This design was run with a modified .lib file in place of the original IHP SG13G2 PDK's. Gate delays, capacitances and power were changed (see the excerpt below), so these are not the results of the original IHP SG13G2. The PDK's .lef, .gds and wire RC files are unchanged.

**config.mk**
```make
export PLATFORM = ihp-sg13g2
export DESIGN_NAME = io_port_fifo
export DESIGN_NICKNAME = d
export VERILOG_FILES = /design/src/rtl/io_port_fifo.sv
export SDC_FILE = /design/constraint.sdc
export NUM_CORES = 1
export LEC_CHECK = 0
export BUFFER_PORTS_ARGS = -buffer_cell sg13g2_buf_2
export CORE_ASPECT_RATIO = 0.8
export CORE_MARGIN = 20
export CORE_UTILIZATION = 40
export CTS_CLUSTER_DIAMETER = 150
export DETAILED_ROUTE_END_ITERATION = 6
export LIB_FILES = /design/modified/sg13g2_stdcell_typ_1p20V_25C.lib
export REMOVE_ABC_BUFFERS = 1
export SYNTH_ARGS = -nofsm -noshare
export SYNTH_HDL_FRONTEND = slang
export SYNTH_SLANG_ARGS = --single-unit
```
**constraint.sdc**
```tcl
create_clock -name clock -period 1.02 [get_ports clock]
set_input_delay 0.051 -clock clock [delete_from_list [all_inputs] [get_ports clock]]
set_output_delay 0.051 -clock clock [all_outputs]
set_load 0.03 [all_outputs]
```
**src/rtl/io_port_fifo.sv**
```systemverilog
// io_port_fifo: show-ahead word FIFO between a producer and the CPU I/O port.
// Optional sticky error flags are enabled by defining IO_PORT_FIFO_ERROR_FLAGS_EN.
module io_port_fifo #(
    parameter int WORD_WIDTH = 36,
    parameter int DEPTH      = 8,
    parameter int ADDR_WIDTH = 3
) (
    input  logic                  clock,
    input  logic                  reset,
    input  logic                  in_valid,
    input  logic [WORD_WIDTH-1:0] in_data,
    output logic                  in_ready,
    input  logic                  io_rden,
    output logic [WORD_WIDTH-1:0] io_read_data,
    output logic                  io_read_EF,
    output logic [ADDR_WIDTH:0]   count,
    output logic                  underflow_err,
    output logic                  overflow_err
);

    localparam logic [ADDR_WIDTH:0] FULL_COUNT = (ADDR_WIDTH + 1)'(DEPTH);

    logic [WORD_WIDTH-1:0] mem [DEPTH];
    logic [ADDR_WIDTH-1:0] head;
    logic [ADDR_WIDTH-1:0] tail;
    logic [ADDR_WIDTH:0]   occ;
    logic                  push;
    logic                  pop;

    // Handshake flags come only from the registered occupancy.
    always_comb begin
        in_ready   = (occ != FULL_COUNT);
        io_read_EF = (occ != '0);
        push       = in_valid && in_ready;
        pop        = io_rden && io_read_EF;
        count      = occ;
    end

    // Show-ahead: head entry is presented without a read cycle.
    always_comb begin
        io_read_data = mem[head];
    end

    // Storage is never reset; stale words are masked by the occupancy.
    always_ff @(posedge clock) begin
        if (push) begin
            mem[tail] <= in_data;
        end
    end

    // Pointers wrap naturally because DEPTH is a power of two.
    always_ff @(posedge clock or posedge reset) begin
        if (reset) begin
            head <= '0;
            tail <= '0;
        end else begin
            if (push) begin
                tail <= tail + ADDR_WIDTH'(1);
            end
            if (pop) begin
                head <= head + ADDR_WIDTH'(1);
            end
        end
    end

    // Occupancy distinguishes full from empty when head equals tail.
    always_ff @(posedge clock or posedge reset) begin
        if (reset) begin
            occ <= '0;
        end else begin
            unique case ({push, pop})
                2'b10:   occ <= occ + (ADDR_WIDTH + 1)'(1);
                2'b01:   occ <= occ - (ADDR_WIDTH + 1)'(1);
                default: occ <= occ;
            endcase
        end
    end

`ifdef IO_PORT_FIFO_ERROR_FLAGS_EN
    logic uf_q;
    logic of_q;

    // Sticky misuse flags, cleared only by reset.
    always_ff @(posedge clock or posedge reset) begin
        if (reset) begin
            uf_q <= 1'b0;
            of_q <= 1'b0;
        end else begin
            if (io_rden && !io_read_EF) begin
                uf_q <= 1'b1;
            end
            if (in_valid && !in_ready) begin
                of_q <= 1'b1;
            end
        end
    end

    assign underflow_err = uf_q;
    assign overflow_err  = of_q;
`else
    assign underflow_err = 1'b0;
    assign overflow_err  = 1'b0;
`endif

endmodule

```
**ihp-sg13g2_excerpts/config.mk**
```make
# Excerpt of ihp-sg13g2/config.mk
# The design's config.mk overrides what is set with ?=.
export DONT_USE_CELLS += \
sg13g2_lgcp_1 \
sg13g2_sighold \
sg13g2_slgcp_1 \
sg13g2_dfrbp_2
export IO_PLACER_V ?= Metal2
export IO_PLACER_H ?= Metal3
export CORE_MARGIN ?= 17.5
export PLACE_DENSITY ?= 0.65
export MIN_ROUTING_LAYER    ?= Metal2
export MAX_ROUTING_LAYER    ?= Metal5
```
**ihp-sg13g2_excerpts/tech.lef**
```lef
# Excerpt of ihp-sg13g2/lef/sg13g2_tech.lef
LAYER Metal2
  TYPE ROUTING ;
  DIRECTION VERTICAL ;
  PITCH 0.48 ;
  WIDTH 0.20 ;
END Metal2
LAYER Metal3
  TYPE ROUTING ;
  DIRECTION HORIZONTAL ;
  PITCH 0.42 ;
  WIDTH 0.20 ;
END Metal3
LAYER Metal4
  TYPE ROUTING ;
  DIRECTION VERTICAL ;
  PITCH 0.48 ;
  WIDTH 0.20 ;
END Metal4
LAYER Metal5
  TYPE ROUTING ;
  DIRECTION HORIZONTAL ;
  PITCH 0.42 ;
  WIDTH 0.20 ;
END Metal5
# Excerpt of ihp-sg13g2/lef/sg13g2_stdcell.lef
SITE CoreSite
  CLASS CORE ;
  SIZE 0.48 BY 3.78 ;
END CoreSite
```
**ihp-sg13g2_excerpts/setRC.tcl**
```tcl
# Excerpt of ihp-sg13g2/setRC.tcl
# Resistance in kohm and capacitance in pF, per um of wire. Final timing uses extracted values instead.
set_layer_rc -layer Metal2 -resistance 2.53519E-03 -capacitance 1.69121E-04
set_layer_rc -layer Metal3 -resistance 1.54329E-03 -capacitance 1.82832E-04
set_layer_rc -layer Metal4 -resistance 6.31424E-04 -capacitance 1.66454E-04
set_layer_rc -layer Metal5 -resistance 6.84051E-04 -capacitance 8.57431E-05
set_wire_rc -signal -resistance 2.07259E-03 -capacitance 1.73072E-04
set_wire_rc -clock -resistance 2.48603E-03 -capacitance 1.44812E-04
```
**ihp-sg13g2_excerpts/modified/cells.lib**
```liberty
/* Modified .lib (not the original IHP SG13G2 values) */
/* An excerpt, not the whole library; the values are the modified ones that the flow read. It holds,
   for a selection of cell families, the type with the most total area after synthesis of the first
   run. Some cells of the worst setup path after layout of the first run are included. Some of that
   path's arcs have their delay table, with only the index points near the path's slews and loads.
   Of an arc's conditions, only those that set its delay on the path are kept. The other tables are
   samples, cut to their first index points. Other cells, attributes and tables are omitted. */
/* /design/modified/sg13g2_stdcell_typ_1p20V_25C.lib (modified) */
library (sg13g2_stdcell_typ_1p20V_25C) {
  delay_model : table_lookup;
  capacitive_load_unit (1,pf);
  leakage_power_unit : "1pW";
  time_unit : "1ns";
  voltage_unit : "1V";
  input_threshold_pct_fall : 50;
  input_threshold_pct_rise : 50;
  nom_voltage : 1.2;
  output_threshold_pct_fall : 50;
  output_threshold_pct_rise : 50;
  slew_lower_threshold_pct_fall : 20;
  slew_lower_threshold_pct_rise : 20;
  slew_upper_threshold_pct_fall : 80;
  slew_upper_threshold_pct_rise : 80;
  power_lut_template (POWER_7x7ds1) {
    variable_1 : input_transition_time;
    variable_2 : total_output_net_capacitance;
  }
  lu_table_template (TIMING_DELAY_7x7ds1) {
    variable_1 : input_net_transition;
    variable_2 : total_output_net_capacitance;
  }
  power_lut_template (passive_POWER_7x1ds1) {
    variable_1 : input_transition_time;
  }
  cell (sg13g2_a21oi_1) {
    area : 9.072;
    cell_leakage_power : 190.032;
    pin (Y) {
      direction : "output";
      function : "!((A1*A2)+B1)";
      timing () {
        related_pin : "A1";
        timing_sense : negative_unate;
        timing_type : combinational;
        cell_rise (TIMING_DELAY_7x7ds1) {
          index_1 ("0.0186, 0.0966, 0.174");
          index_2 ("0.001, 0.0234, 0.039");
          values ( \
            "0.0436265, 0.166194, 0.249924", \
            "0.0675625, 0.196381, 0.280506", \
            "0.080665, 0.22176, 0.306956" \
          );
        }
      }
    }
    pin (A1) {
      direction : "input";
      capacitance : 0.00367698;
    }
    pin (A2) {
      direction : "input";
      capacitance : 0.00372038;
    }
    pin (B1) {
      direction : "input";
      capacitance : 0.00351151;
    }
  }
  cell (sg13g2_and4_2) {
    area : 16.3296;
    cell_leakage_power : 326.963;
    pin (X) {
      direction : "output";
      function : "(A*B*C*D)";
      timing () {
        related_pin : "A";
        timing_sense : positive_unate;
        timing_type : combinational;
        cell_rise (TIMING_DELAY_7x7ds1) {
          index_1 ("0.0186, 0.0966, 0.174");
          index_2 ("0.001, 0.0468, 0.078");
          values ( \
            "0.109548, 0.186168, 0.222538", \
            "0.134154, 0.210942, 0.247545", \
            "0.15594, 0.233317, 0.269953" \
          );
        }
      }
    }
    pin (A) {
      direction : "input";
      capacitance : 0.00275346;
    }
    pin (B) {
      direction : "input";
      capacitance : 0.00289139;
    }
    pin (C) {
      direction : "input";
      capacitance : 0.00288885;
    }
    pin (D) {
      direction : "input";
      capacitance : 0.00289664;
    }
  }
  cell (sg13g2_buf_16) {
    area : 45.36;
    cell_leakage_power : 1288.41;
    pin (X) {
      direction : "output";
      function : "A";
      internal_power () {
        related_pin : "A";
        rise_power (POWER_7x7ds1) {
          index_1 ("0.0186, 0.0966");
          index_2 ("0.001, 0.3744");
          values ( \
            "0.0681202, 0.0758064", \
            "0.067049, 0.0723839" \
          );
        }
      }
    }
    pin (A) {
      direction : "input";
      capacitance : 0.0247224;
    }
  }
  cell (sg13g2_buf_2) {
    area : 9.072;
    pin (X) {
      direction : "output";
      function : "A";
      timing () {
        related_pin : "A";
        timing_sense : positive_unate;
        timing_type : combinational;
        cell_rise (TIMING_DELAY_7x7ds1) {
          index_1 ("0.0186, 0.0966");
          index_2 ("0.078, 0.1296");
          values ( \
            "0.0951815, 0.135474", \
            "0.116726, 0.156991" \
          );
        }
      }
    }
    pin (A) {
      direction : "input";
      capacitance : 0.00379793;
    }
  }
  cell (sg13g2_buf_4) {
    area : 14.5152;
    pin (X) {
      direction : "output";
      function : "A";
      timing () {
        related_pin : "A";
        timing_sense : positive_unate;
        timing_type : combinational;
        cell_rise (TIMING_DELAY_7x7ds1) {
          index_1 ("0.0186, 0.0966, 0.174");
          index_2 ("0.001, 0.0936");
          values ( \
            "0.0396831, 0.0820243", \
            "0.0630347, 0.106038", \
            "0.0795586, 0.123947" \
          );
        }
      }
    }
    pin (A) {
      direction : "input";
      capacitance : 0.00536812;
    }
  }
  cell (sg13g2_dfrbpq_1) {
    area : 48.9888;
    cell_leakage_power : 398.202;
    pin (Q) {
      direction : "output";
      function : "IQ";
      timing () {
        related_pin : "CLK";
        timing_sense : non_unate;
        timing_type : rising_edge;
        cell_rise (TIMING_DELAY_7x7ds1) {
          index_1 ("0.0186, 0.0966");
          index_2 ("0.0648, 0.108");
          values ( \
            "0.185208, 0.250956", \
            "0.206055, 0.271847" \
          );
        }
      }
    }
    pin (CLK) {
      direction : "input";
      capacitance : 0.00360058;
      internal_power () {
        rise_power (passive_POWER_7x1ds1) {
          index_1 ("0.0186, 0.0966");
          values ( \
            "0.0157969, 0.0152445" \
          );
        }
      }
    }
    pin (D) {
      direction : "input";
      capacitance : 0.00184551;
    }
    pin (RESET_B) {
      direction : "input";
      capacitance : 0.00661266;
    }
    ff (IQ,IQN) {
      clear : "RESET_B'";
      clocked_on : "CLK";
      next_state : "D";
    }
  }
  cell (sg13g2_inv_1) {
    area : 5.4432;
    cell_leakage_power : 103.325;
    pin (Y) {
      direction : "output";
      function : "!(A)";
      timing () {
        related_pin : "A";
        timing_sense : negative_unate;
        timing_type : combinational;
        cell_rise (TIMING_DELAY_7x7ds1) {
          index_1 ("0.0186, 0.0966");
          index_2 ("0.001, 0.0234, 0.039");
          values ( \
            "0.0178913, 0.0738603, 0.111479", \
            "0.0346551, 0.11082, 0.149938" \
          );
        }
      }
    }
    pin (A) {
      direction : "input";
      capacitance : 0.00367034;
    }
  }
  cell (sg13g2_mux2_1) {
    area : 18.144;
    cell_leakage_power : 221.705;
    pin (X) {
      direction : "output";
      function : "(!S*A0)+(S*A1)";
      timing () {
        related_pin : "A1";
        timing_sense : positive_unate;
        timing_type : combinational;
        cell_fall (TIMING_DELAY_7x7ds1) {
          index_1 ("0.0186, 0.0966");
          index_2 ("0.001, 0.0234");
          values ( \
            "0.0514066, 0.091037", \
            "0.0681978, 0.108352" \
          );
        }
      }
      internal_power () {
        related_pin : "S";
        rise_power (POWER_7x7ds1) {
          index_1 ("0.0186, 0.0966");
          index_2 ("0.001, 0.0234, 0.039");
          values ( \
            "0.0107106, 0.0111597, 0.0111921", \
            "0.0106028, 0.0110291, 0.0110981" \
          );
        }
      }
    }
    pin (A0) {
      direction : "input";
      capacitance : 0.00330885;
    }
    pin (A1) {
      direction : "input";
      capacitance : 0.00343269;
    }
    pin (S) {
      direction : "input";
      capacitance : 0.00600987;
    }
  }
  cell (sg13g2_mux4_1) {
    area : 38.1024;
    pin (X) {
      direction : "output";
      function : "(A0*(!S0*!S1))+(A1*(S0*!S1))+(A2*(!S0*S1))+(A3*(S0*S1))";
      timing () {
        related_pin : "S0";
        timing_sense : negative_unate;
        timing_type : combinational;
        when : "(A2 * !A3 * S1)";
        cell_fall (TIMING_DELAY_7x7ds1) {
          index_1 ("0.0966, 0.174");
          index_2 ("0.001, 0.0234");
          values ( \
            "0.124247, 0.167072", \
            "0.137633, 0.180412" \
          );
        }
      }
    }
    pin (A0) {
      direction : "input";
      capacitance : 0.00331106;
    }
    pin (A1) {
      direction : "input";
      capacitance : 0.00328409;
    }
    pin (A2) {
      direction : "input";
      capacitance : 0.00330945;
    }
    pin (A3) {
      direction : "input";
      capacitance : 0.00338294;
    }
    pin (S0) {
      direction : "input";
      capacitance : 0.00981605;
    }
    pin (S1) {
      direction : "input";
      capacitance : 0.00597148;
    }
  }
  cell (sg13g2_nand3_1) {
    area : 9.072;
    cell_leakage_power : 122.059;
    pin (Y) {
      direction : "output";
      function : "!(A*B*C)";
      timing () {
        related_pin : "A";
        timing_sense : negative_unate;
        timing_type : combinational;
        cell_rise (TIMING_DELAY_7x7ds1) {
          index_1 ("0.0186, 0.0966, 0.174");
          index_2 ("0.001, 0.0234, 0.039");
          values ( \
            "0.0174206, 0.0607833, 0.0901857", \
            "0.0335201, 0.0900102, 0.120358", \
            "0.0415089, 0.113236, 0.147081" \
          );
        }
      }
    }
    pin (A) {
      direction : "input";
      capacitance : 0.0037149;
    }
    pin (B) {
      direction : "input";
      capacitance : 0.00388224;
    }
    pin (C) {
      direction : "input";
      capacitance : 0.00384313;
    }
  }
  cell (sg13g2_nor2_1) {
    area : 7.2576;
    cell_leakage_power : 85.4112;
    pin (Y) {
      direction : "output";
      function : "!(A+B)";
      timing () {
        related_pin : "A";
        timing_sense : negative_unate;
        timing_type : combinational;
        cell_rise (TIMING_DELAY_7x7ds1) {
          index_1 ("0.0186, 0.0966");
          index_2 ("0.001, 0.0234, 0.039");
          values ( \
            "0.0411089, 0.169459, 0.257442", \
            "0.0642984, 0.199959, 0.288239" \
          );
        }
      }
    }
    pin (A) {
      direction : "input";
      capacitance : 0.00304068;
    }
    pin (B) {
      direction : "input";
      capacitance : 0.00291906;
    }
  }
  cell (sg13g2_o21ai_1) {
    area : 9.072;
    cell_leakage_power : 148.169;
    pin (Y) {
      direction : "output";
      function : "!((A1+A2)*B1)";
      timing () {
        related_pin : "A1";
        timing_sense : negative_unate;
        timing_type : combinational;
        cell_rise (TIMING_DELAY_7x7ds1) {
          index_1 ("0.0186, 0.0966");
          index_2 ("0.001, 0.0234");
          values ( \
            "0.0594889, 0.199028", \
            "0.08486, 0.227868" \
          );
        }
      }
    }
    pin (A1) {
      direction : "input";
      capacitance : 0.00370871;
    }
    pin (A2) {
      direction : "input";
      capacitance : 0.00367466;
    }
    pin (B1) {
      direction : "input";
      capacitance : 0.00353059;
    }
  }
  cell (sg13g2_or4_1) {
    area : 14.5152;
    cell_leakage_power : 157.618;
    pin (X) {
      direction : "output";
      function : "(A+B+C+D)";
      timing () {
        related_pin : "A";
        timing_sense : positive_unate;
        timing_type : combinational;
        cell_rise (TIMING_DELAY_7x7ds1) {
          index_1 ("0.0186, 0.0966");
          index_2 ("0.001, 0.0234");
          values ( \
            "0.062146, 0.126216", \
            "0.10178, 0.165709" \
          );
        }
      }
    }
    pin (A) {
      direction : "input";
      capacitance : 0.00393353;
    }
    pin (B) {
      direction : "input";
      capacitance : 0.00379567;
    }
    pin (C) {
      direction : "input";
      capacitance : 0.00374587;
    }
    pin (D) {
      direction : "input";
      capacitance : 0.00362108;
    }
  }
  cell (sg13g2_tiehi) {
    area : 7.2576;
    cell_leakage_power : 62.1307;
    pin (L_HI) {
      direction : "output";
      function : "1";
    }
  }
  cell (sg13g2_xnor2_1) {
    area : 14.5152;
    cell_leakage_power : 169.447;
    pin (Y) {
      direction : "output";
      function : "!(A^B)";
      timing () {
        related_pin : "A";
        timing_sense : non_unate;
        timing_type : combinational;
        cell_rise (TIMING_DELAY_7x7ds1) {
          index_1 ("0.0186, 0.0966");
          index_2 ("0.001, 0.0234, 0.039");
          values ( \
            "0.0331816, 0.113713, 0.168572", \
            "0.0499821, 0.133336, 0.188416" \
          );
        }
      }
    }
    pin (A) {
      direction : "input";
      capacitance : 0.0084889;
    }
    pin (B) {
      direction : "input";
      capacitance : 0.00768335;
    }
  }
}
```
(results with the modified .lib)
Word-level counts from Yosys, hierarchy flattened
Memory sizes are Yosys's and may differ from the RTL's.
Index checks and enable logic that the tools add are counted.
Word-level totals
  flip-flop bits (word level): 10
  memory bits (writable): 288
  bits of input ports: 40
  output and inout port bits: 44
  memories kept: 1
Operators by class
  add/sub/neg operators: 4
  equal/unequal tests: 3
  mux-type cells: 3
  reductions and logical operators: 4
Memory list
  mem: words 8, width 36, rd ports 1, clocked after memory_dff 0, wr ports 1, line 23  | logic [WORD_WIDTH-1:0] mem [DEPTH];
Operators by type and width (count)
  4-bit case mux with 2 select lines: 1
  3-bit by 1-bit adder with 3-bit output (second input constant): 2
  4-bit by 1-bit adder with 4-bit output (second input constant): 1
  4-bit != test (second input constant): 1
  4-bit nonzero test: 1
  4-bit by 1-bit subtractor with 4-bit output (second input constant): 1
  2-bit by 1-bit == test with 1-bit output (second input constant): 1
  2-bit == test (second input constant): 1
  1-bit logical AND: 2
  1-bit 2-to-1 mux: 2
  2-bit nonzero test: 1

Depth between registers and ports, before layout
Gate-level depths: netlist of the first run.
  depth in word-level cells: 4
  gate-level depth with buffers: 7
  gate-level depth less buffers: 5

Least setup slack after synthesis of the first run
OpenSTA, ideal clock, no wires.
  path type: reg-to-reg
  start point: register occ[1] (netlist: count[1])
  end point: memory mem[5][10]
  arrival: 0.803 ns
  data required time: 0.957 ns
  path slack: 0.155 ns
  cell stages (with the launch flop): 8
  path buffers: 3
  period minus slack after synthesis: 0.865 ns
  path through: dfrbpq_1 -> buf_16 -> nor4_2 -> inv_4 -> and4_2 -> buf_8 -> buf_16 -> mux2_1
On the way
  longest elaborated chain between the ends: 4
RTL lines
  from (decl): line 26  | logic [ADDR_WIDTH:0] occ;
  from (signal assigned): line 72  | 2'b10: occ <= occ + (ADDR_WIDTH + 1)'(1);
  from (signal assigned): line 73  | 2'b01: occ <= occ - (ADDR_WIDTH + 1)'(1);
  4-bit != test: line 32  | in_ready = (occ != FULL_COUNT);
  via in_ready: line 12  | output logic in_ready,
  1-bit logical AND: line 34  | push = in_valid && in_ready;
  1-bit 2-to-1 mux: line 46  | if (push) begin
  1-bit 2-to-1 mux (implied by the code): line 47  | mem[tail] <= in_data;
  to (decl): line 23
The timed path passes the listed nets, and every way through them passes these cells.

Worst setup path after layout of the first run
  start point: register head[0]
  end point: output port io_read_data[24]
On the way
  longest elaborated chain between the ends: 1
RTL lines
  from (decl): line 24  | logic [ADDR_WIDTH-1:0] head;
  from (signal assigned): line 61  | head <= head + ADDR_WIDTH'(1);
  memory 8 x 36 bit
  to (decl): line 14  | output logic [WORD_WIDTH-1:0] io_read_data,
Every way passes these cells.

The excerpt's cells in the synthesized netlist of the first run
Cells by type
  dfrbpq_1: count 298, total area 14598.7 um2
  mux2_1: count 324, total area 5878.7 um2
  mux4_1: count 72, total area 2743.4 um2
  buf_16: count 8, total area 362.9 um2
  buf_4: count 10, total area 145.2 um2
  xnor2_1: count 6, total area 87.1 um2
  o21ai_1: count 8, total area 72.6 um2
  buf_2: count 7, total area 63.5 um2
  nand3_1: count 7, total area 63.5 um2
  a21oi_1: count 5, total area 45.4 um2
  nor2_1: count 5, total area 36.3 um2
  and4_2: count 2, total area 32.7 um2
  inv_1: count 5, total area 27.2 um2
  or4_1: count 1, total area 14.5 um2
  tiehi: count 1, total area 7.3 um2
  types not in the excerpt (15): count 64, total area 778.3 um2
  all cells: count 823, total area 24957.0 um2

Cell delays on the worst setup path of the routed design of the first run
Loads are pin plus wire capacitance. Wire resistance can move a delay away from a plain table lookup.
Launch
  path type: reg-to-output
  launch clock arrival: 0.1521 ns
Arc by arc
  dfrbpq_1: timing arc CLK -> Q, edges rise -> rise, input wire delay 0.0000 ns, input transition 0.0141 ns, output load 0.0695 pF, arc delay 0.1897 ns, arrival at the output 0.3418 ns
  buf_4: timing arc A -> X, edges rise -> rise, input wire delay 0.0012 ns, input transition 0.1568 ns, output load 0.0730 pF, arc delay 0.1078 ns, arrival at the output 0.4508 ns
  buf_2: timing arc A -> X, edges rise -> rise, input wire delay 0.0012 ns, input transition 0.0514 ns, output load 0.0942 pF, arc delay 0.1159 ns, arrival at the output 0.5680 ns
  mux4_1: timing arc S0 -> X, edges rise -> fall, input wire delay 0.0012 ns, input transition 0.1105 ns, output load 0.0083 pF, arc delay 0.1406 ns, arrival at the output 0.7097 ns
  mux2_1: timing arc A1 -> X, edges fall -> fall, input wire delay 0.0002 ns, input transition 0.0283 ns, output load 0.0109 pF, arc delay 0.0709 ns, arrival at the output 0.7807 ns
  buf_2: timing arc A -> X, edges fall -> fall, input wire delay 0.0002 ns, input transition 0.0299 ns, output load 0.0336 pF, arc delay 0.0614 ns, arrival at the output 0.8423 ns
At the end point
  arrival: 0.8428 ns
  data required time: 0.9690 ns
  path slack: 0.1262 ns

(results with the modified .lib)
==> results of run 1 <==
-- state kept, by name (all words and copies together) (netlist names) --
| register | flops |
|---|---|
| tail | 3 |
| count | 4 |
| mem | 288 |
| head | 3 |
-- metal layers --
layer,global-route usage,share of wire,vias to the layer above
Metal1,-,-,4029
Metal2,0.1436,0.50,3335
Metal3,0.1216,0.50,14
Metal4,0,0.0012,0
Metal5,0,0,-
-- cells by family after synthesis --
family	Yosys count	share of synthesized area
muxes	396	0.3455
and+or+nand+nor	39	0.01585
xor gates and xnor gates	6	0.003490
other	2	0.0005816
AOI/OAI and AO/OA	14	0.005160
buffers and inverters	68	0.04449
DFF	298	0.5850
-- timing repair --
action                                  in CTS  in global routing
hold buffers                                16                  0
hold endpoints to repair                    50                  0
endpoints found under the setup margin       0                 15
setup buffers                                0                  1
-- path summary, 6_finish.rpt --
kind	startpoint	endpoint	slack, ps	cells after the start
max	head[0]	io_read_data[24]	130	5
min	in_data[1]	mem[3][1]	30	2
max reg2reg	count[3]	mem[7][16]	140	7
min reg2reg	mem[0][15]	mem[0][15]	170	1
max in group asynchronous	reset	tail[2]	770	3
min in group asynchronous	reset	count[3]	90	2
-- power by group through the flow --
stage	combinational [mW]	sequential, mW	clock [mW]
CTS	18.0	36.7	11.2
global route	19.0	37.2	11.6
floorplan	13.2	36.8	0
global placement	17.8	36.7	0
finish	17.7	36.6	11.1
detailed placement	17.9	36.8	0
-- placed cells by master (no fill, tap or decap), drive strengths merged --
cell type    instances
tielo                2
nor4                 1
mux4                72
dfrbpq             298
inv                  7
a22oi                1
nand2                5
nor2                 5
a21oi                5
nand3                7
or4                  1
nand4                3
o21ai                8
dlygate4sd3         16
nor3                 4
nand3b               2
buf                224
xnor2                6
nor2b                4
tiehi              288
and4                 4
nand2b               2
and2                 1
mux2               324
-- cell type report --
cell class,count,share of cell area
inverters,7,0.001626
clock buffers,50,0.07530
tie cells,290,0.06988
repair buffers,190,0.06198
multi-input cells,455,0.3065
flip-flops and latches,298,0.4847
-- cell usage after synthesis, types with 3 or more instances --
library cell / number
inv_1: 5
nand2_1: 5
nand3_1: 7
buf_4: 10
buf_2: 7
o21ai_1: 8
nor2_1: 5
mux4_1: 72
nor2b_1: 3
xnor2_1: 6
nand4_1: 3
a21oi_1: 5
buf_1: 22
dfrbpq_1: 298
mux2_1: 324
buf_8: 14
buf_16: 8
nor3_1: 4
-- metrics by stage --
step                instances  total power [mW]  setup TNS, ps  utilization  hold WS [ps]
floorplan                1050             49.97        -240750            -         120.0
global placement         1223             54.52              0       0.4511         164.7
detailed placement       1223             54.71              0       0.4511         165.7
CTS                      1289             65.96              0       0.4925       0.04226
global route             1290             67.75              0       0.4926         5.724
finish                   1290             65.42              0       0.4926         32.03
-- critical path: cells and delay by family, from the launching register on --
kind,cells,cell delay (ps)
buf+inv,3,290
flops,1,190
mux,2,210
==> impl_metrics.ini, run 1 <==
[clock_network]
htree_levels = 3
cts_made_buffers = 47
cts.sinks = 298
path_clk_slew_ps = 10
cts_resized = 0
cts_tree = built
cts_buffer_depth = 3
cts_root_buffer = buf_16
clock_latency_ps = 160

[critical_path]
start_kind = flop
path_cells = buf_4 -> buf_2 -> mux4_1 -> mux2_1 -> buf_2
cpPeakStageDelay_ps = 190
cpMaxStageDelayCell = dfrbpq_1
crit_fanout = 8
critPathCaptureType = output pin
cp.required_ps = 970
critical_path_class = flop to output pin
arrival_ps = 840
crit_path_frequent_cell = buf_2

[sta]
rsz0062_at_grt = no
post-route-period-util = 0.8763
hold_viol = 0
fin_skew_ps = 4.975
min_period_ps = 893.8
finalMaxSlewViolations = 0
fmax_mhz = 1119
drv_fanout = 0
worst_pin_slew_ps = 301.9
finalSetupViolations = 0
finalWorstSetupSlack_ps = 126.2
slew_headroom = 0.8796

[synth]
ys_seq_area_frac = 0.5850
synth_cell_types = 30
yosysTopAreaCell = dfrbpq_1
ys_ff_latch = 298
yosys_most_used_dff = dfrbpq_1
syn_area_um2 = 24960
syn_inst = 823
yosysTopAreaCellShare = 0.5850
yosysWarnings = 1
syn_area_per_cell_um2 = 30.32
synth_area_leaders = dfrbpq_1 (58%), mux2_1 (24%), mux4_1 (11%)

[finish]
nFillCells = 3221
design_area_um2 = 30120
fin_nets = 1329
syn2layout_area_growth_pct = 20.69
regArea_um2 = 14600
drive_above_1_share = 0.1512
n_antenna_cell = 0
multiInputGateArea_um2 = 9233

[floorplan]
die_height_um = 263.4
core_area_um2 = 61140
die_w_um = 319.3
die-area_um2 = 84100
pin_count = 84
start_util = 0.4082
nWellTaps = 0
rows = 58

[route]
dr_wl_metal4_um = 51
wl_per_cell_um = 32.49
ant_nets = 0
dr.first_iter.drc_count = 174
drt-metal2-wl_um = 21050
dr.pass1.iters = 4
postRouteWirelength_um = 41920
metal3_length_um = 20820
num_vias = 7378
drc = 0
viasPerCell = 5.719

[power]
seqPwrFrac = 0.560
power_frac_comb = 0.271
sw_frac_of_total = 0.2121
pwr-share-clk = 0.169
vdd_drop_max_mv = 18.27
p_leak_nw = 2251
internal_power_mw = 51.54
p_switching_mw = 13.88
powerDensity_nw_per_um2 = 2172

[min_path]
hp-class = input port to flop

[placed_design]
place_ws_ps = 44.85
dp_hpwl_um = 30780
port_buffers = 81
dpl_cell_area_um2 = 27580
gp_congestion = 0.4898

[grt]
grt_pass1_vias = 8600
overflow = 0
antenna_found_initial = 0
grt_start_max_net_pins = 9
track_usage = 0.06585
grt_pass1_wl_um = 64090

[outcome]
status = complete, no violations

[job]
drv_cap = 0
No activity file was read; power rests on OpenSTA's default activity.
==> run 2: changes to the inputs <==
==> constraint.sdc (replaced) <==
create_clock -name clock -period 1.02 [get_ports clock]
set_input_delay 0.153 -clock clock [delete_from_list [all_inputs] [get_ports clock]]
set_output_delay 0.153 -clock clock [all_outputs]
set_load 0.03 [all_outputs]
(results with the modified .lib)
==> run 2 against run 1 <==
Net effect:
- hold slack improved by 100 ps
- non-clock buffer count fell by 9
- setup slack got worse by 24 ps
- largest cell class unchanged
==> impl_metrics.ini, run 2 (synthesized netlist as in run 1, its figures left out) <==
[critical_path]
crit_start = head[1]
start_kind = flop
critPathCaptureType = output pin
r2r_start = tail[2]
rrSetupSlack_ps = 150
arrival_ps = 760
timing.rr.end = mem[4][0]
cp.required_ps = 870
critical_path_class = flop to output pin
r2r_cells = 6
crit_fanout = 8

[finish]
regMostFlops = mem
largest_register_ff_count = 288
design_area_um2 = 30010
most-common-layout-cells = mux2_1 (324), dfrbpq_1 (297), tiehi (288), buf_2 (118), mux4_1 (72)
layout_commonest_cell = mux2_1
syn2layout_area_growth_pct = 20.26
drive_above_1_share = 0.1507
n_antenna_cell = 0
fin_nets = 1320

[route]
dr_wl_metal4_um = 24
ant_nets = 0
drt-metal2-wl_um = 20920
drc = 0
dr.pass1.iters = 4
dr.first_iter.drc_count = 197
wl_per_cell_um = 31.96
num_vias = 7337
top_layer = Metal4
viasPerCell = 5.728
metal3_length_um = 20000
postRouteWirelength_um = 40940

[sta]
fin_skew_ps = 3.983
drv_fanout = 0
finalMaxSlewViolations = 0
hold_viol = 0
finalSetupViolations = 0
slew_headroom = 0.8725
fmax_mhz = 1090
post-route-period-util = 0.8995
rsz0062_at_grt = no
min_period_ps = 917.5
worst_pin_slew_ps = 319.6
fin_hold_ws_ps = 133.3

[placed_design]
port_buffers = 81
dpl_cell_area_um2 = 27720
dp_hpwl_um = 30220
gp_congestion = 0.4885

[clock_network]
htree_levels = 3
postCtsHoldBufs = 0
cts_tree = built
cts_buffer_depth = 3
cts_root_buffer = buf_16
path_clk_slew_ps = 10
cts.sinks = 298
cts_made_buffers = 47
clock_latency_ps = 160

[grt]
track_usage = 0.06404
grt_start_max_net_pins = 9
antenna_found_initial = 0
overflow = 0
grt_pass1_wl_um = 62730
grt_pass1_vias = 8551

[power]
internal_power_mw = 51.63
powerDensity_nw_per_um2 = 2182
p_leak_nw = 2255
p_switching_mw = 13.85
seqPwrFrac = 0.559
sw_frac_of_total = 0.2115
power_frac_comb = 0.272
vdd_drop_max_mv = 21.03
pwr-share-clk = 0.169

[floorplan]
die_height_um = 263.4
die_w_um = 319.3
core_area_um2 = 61140
rows = 58
pin_count = 84
nWellTaps = 0
die-area_um2 = 84100
start_util = 0.4082

[outcome]
status = complete, no violations

[min_path]
hp-class = input port to flop
hold_depth = 2
hold_end = mem[7][6]
holdCritStartpoint = in_data[6]

[job]
drv_cap = 0
## run 2: routing by layer
layer   vias to the layer above  track usage
Metal5                        -            0
Metal4                        0            0
Metal1                     4019            -
Metal3                       11       0.1145
Metal2                     3307       0.1444
## run 2: stage by stage
| stage | TNS, ps | util | power [mW] | std cells | setup WS, ps |
|---|---|---|---|---|---|
| detailed placement | 0 | 0.4534 | 54.80 | 1229 | 72.14 |
| finish | 0 | 0.4909 | 65.48 | 1281 | 102.5 |
| CTS | 0 | 0.4905 | 66.03 | 1279 | 1.228 |
| global route | 0 | 0.4909 | 67.79 | 1281 | 24.77 |
| global placement | 0 | 0.4534 | 54.53 | 1229 | 75.30 |
| floorplan | -244430 | - | 49.97 | 1050 | -1560 |
## run 2: worst max-delay path, cell delays in order, from the launching register on
cell and delay [ps]:
dfrbpq_1 200, buf_1 120, buf_2 80, mux4_1 70
mux2_1 70, buf_2 60
## run 2: repair_timing
action | in CTS | in global routing
setup buffers | 0 | 2
endpoints found under the setup margin | 0 | 20
gates resized for setup | 0 | 3
## run 2: power groups by stage
stage | logic [mW] | clock network [mW] | registers (mW)
2_1_floorplan | 13.2 | 0 | 36.8
3_3_place_gp | 17.9 | 0 | 36.6
3_5_place_dp | 18.0 | 0 | 36.8
4_1_cts | 18.2 | 11.2 | 36.7
5_1_grt | 19.1 | 11.6 | 37.1
6_report | 17.8 | 11.1 | 36.6
## run 2: area by class of cell
cell class                 instances  area [um^2]
clock buffer                      50         2268
fill                            3235        31130
inverter                           7        48.99
multi-input combinational        455         9233
sequential                       298        14600
tie                              290         2105
timing repair buffer             181         1758
## run 2: worst max-delay path by stage
stage,depth (start not counted),slack (ps),to
detailed placement,7,70,mem[1][9]
CTS,5,1,io_read_data[31]
finish,5,100,io_read_data[16]
floorplan,3,-1560,mem[3][0]
global placement,7,80,mem[3][9]
global route,5,20,io_read_data[20]
==> run 3: changes to the inputs <==
--- a/config.mk
+++ b/config.mk
@@ -5,14 +5,15 @@
 export SDC_FILE = /design/constraint.sdc
 export NUM_CORES = 1
 export LEC_CHECK = 0
-export BUFFER_PORTS_ARGS = -buffer_cell sg13g2_buf_2
 export CORE_ASPECT_RATIO = 0.8
 export CORE_MARGIN = 20
 export CORE_UTILIZATION = 40
 export CTS_CLUSTER_DIAMETER = 150
 export DETAILED_ROUTE_END_ITERATION = 6
+export DONT_BUFFER_PORTS = 1
 export LIB_FILES = /design/modified/sg13g2_stdcell_typ_1p20V_25C.lib
 export REMOVE_ABC_BUFFERS = 1
+export SKIP_CTS_REPAIR_TIMING = 1
 export SYNTH_ARGS = -nofsm -noshare
 export SYNTH_HDL_FRONTEND = slang
 export SYNTH_SLANG_ARGS = --single-unit
(results with the modified .lib)
==> run 3 against run 2 <==
Net effect:
- non-clock buffer count shrank 81
- critical path depth is the same
- total power shrank 1.7%
- combinational power shrank 6%
- count of clock-buffer cells in the layout is the same
- sequential share of layout area grew 1.3 points
- setup slack lost 34 ps
- hold slack lost 68 ps
==> impl_metrics.ini, run 3 (synthesized netlist as in run 1, its figures left out) <==
[outcome]
status = complete, no violations

[route]
postRouteWirelength_um = 41770
dr.pass1.iters = 4
num_vias = 7183
dr.first_iter.drc_count = 266
drc = 0
dr_wl_metal4_um = 212
ant_nets = 0
viasPerCell = 5.986
metal3_length_um = 20490
wl_per_cell_um = 34.81
drt-metal2-wl_um = 21070

[min_path]
hold_depth = 1
holdCritStartpoint = in_data[32]
hp-class = input port to flop

[floorplan]
start_util = 0.4082
die_height_um = 263.4
pin_count = 84
rows = 58
nWellTaps = 0
die-area_um2 = 84100
die_w_um = 319.3
core_area_um2 = 61140

[critical_path]
critPathCaptureType = output pin
r2r_cells = 5
cpPeakStageDelay_ps = 150
cp.depth = 5
critical_path_class = flop to output pin
arrival_ps = 800
path_cells = buf_8 -> buf_2 -> buf_1 -> mux4_1 -> mux2_1
crit_fanout = 8
rrSetupSlack_ps = 100
cpMaxStageDelayCell = mux4_1
start_kind = flop
path_delay_family = buffers and inverters
cp.required_ps = 870
crit_start = head[0]
crit_buf_inv = 3
r2r_start = tail[0]

[finish]
drive_above_1_share = 0.09000
n_antenna_cell = 0
most-common-layout-cells = mux2_1 (324), dfrbpq_1 (298), tiehi (288), mux4_1 (72), buf_16 (50)
regMostFlops = mem
layout_commonest_cell = mux2_1
syn2layout_area_growth_pct = 17.23
post-route-util = 0.4785
largest_register_ff_count = 288
fin_nets = 1239
stdcell_count = 1200

[clock_network]
cts_root_buffer = buf_16
cts_made_buffers = 47
cts_buffer_depth = 3
clock_latency_ps = 160
cts_tree = built
path_clk_slew_ps = 10
htree_levels = 3
cts.sinks = 298

[sta]
slew_headroom = 0.8628
drv_fanout = 0
hold_viol = 0
finalMaxSlewViolations = 0
fin_hold_ws_ps = 65.19
setup-tns-final_ps = 0
fin_skew_ps = 3.376
worst_pin_slew_ps = 343.9
finalSetupViolations = 0
rsz0062_at_grt = no
fmax_mhz = 1051
finalWorstSetupSlack_ps = 68.97
post-route-period-util = 0.9324
min_period_ps = 951.0

[power]
powerDensity_nw_per_um2 = 2200
p_leak_nw = 2297
vdd_drop_max_mv = 39.98

[job]
drv_cap = 0

[grt]
grt_start_max_net_pins = 13
antenna_found_initial = 0
overflow = 0
grt_pass1_wl_um = 62950
track_usage = 0.06565
grt_pass1_vias = 8206

[placed_design]
port_buffers = 0
gp_congestion = 0.4869
dpl.cell_count = 1150
dp_hpwl_um = 30670
place_ws_ps = 89.56
## run 3: cell count changes in the layout (fill, tap and decap cells not counted), sizes merged
| cell | before | now |
|---|---|---|
| buf | 231 | 150 |
## run 3: area by class of cell
| class | instances | area, um^2 |
|---|---|---|
| clock buffers | 50 | 2268 |
| fillers | 3250 | 31880 |
| inverters | 7 | 48.99 |
| multi-input cells | 455 | 9233 |
| flip-flops and latches | 298 | 14600 |
| tie cells | 290 | 2105 |
| repair buffers | 100 | 1003 |
## run 3: worst register-to-register path: stages, from the launching register on
cell      delay [ps]
dfrbpq_1         150
nand3_1          100
nor3_1           250
buf_4            130
buf_1            130
mux2_1           100
## run 3: final timing paths
| check | endpoint |
|---|---|
| max | io_read_data[17] |
| min | mem[1][32] |
| max reg2reg | mem[3][19] |
| min reg2reg | mem[2][29] |
| max in group asynchronous | head[0] |
| min in group asynchronous | count[0] |
## run 3: stage by stage
stage / total power [mW] / cell area [um^2]
finish: 64.37 / 29260
global placement: 53.51 / 26990
CTS: 64.95 / 29260
global route: 66.61 / 29260
floorplan: 49.97 / 25990
detailed placement: 53.74 / 26990
## run 3: power breakdown
group	internal, mW	total, mW	switching (mW)
Combinational	9.95	16.7	6.76
Sequential	34.2	36.6	2.34
Clock	6.67	11.1	4.42
## run 3: routing by layer
metal   vias up  part of all wire  track usage
Metal3       44              0.49       0.1166
Metal2     3277              0.50       0.1490
Metal4        0            0.0051            0
Metal5        -                 0            0
Metal1     3862                 -            -
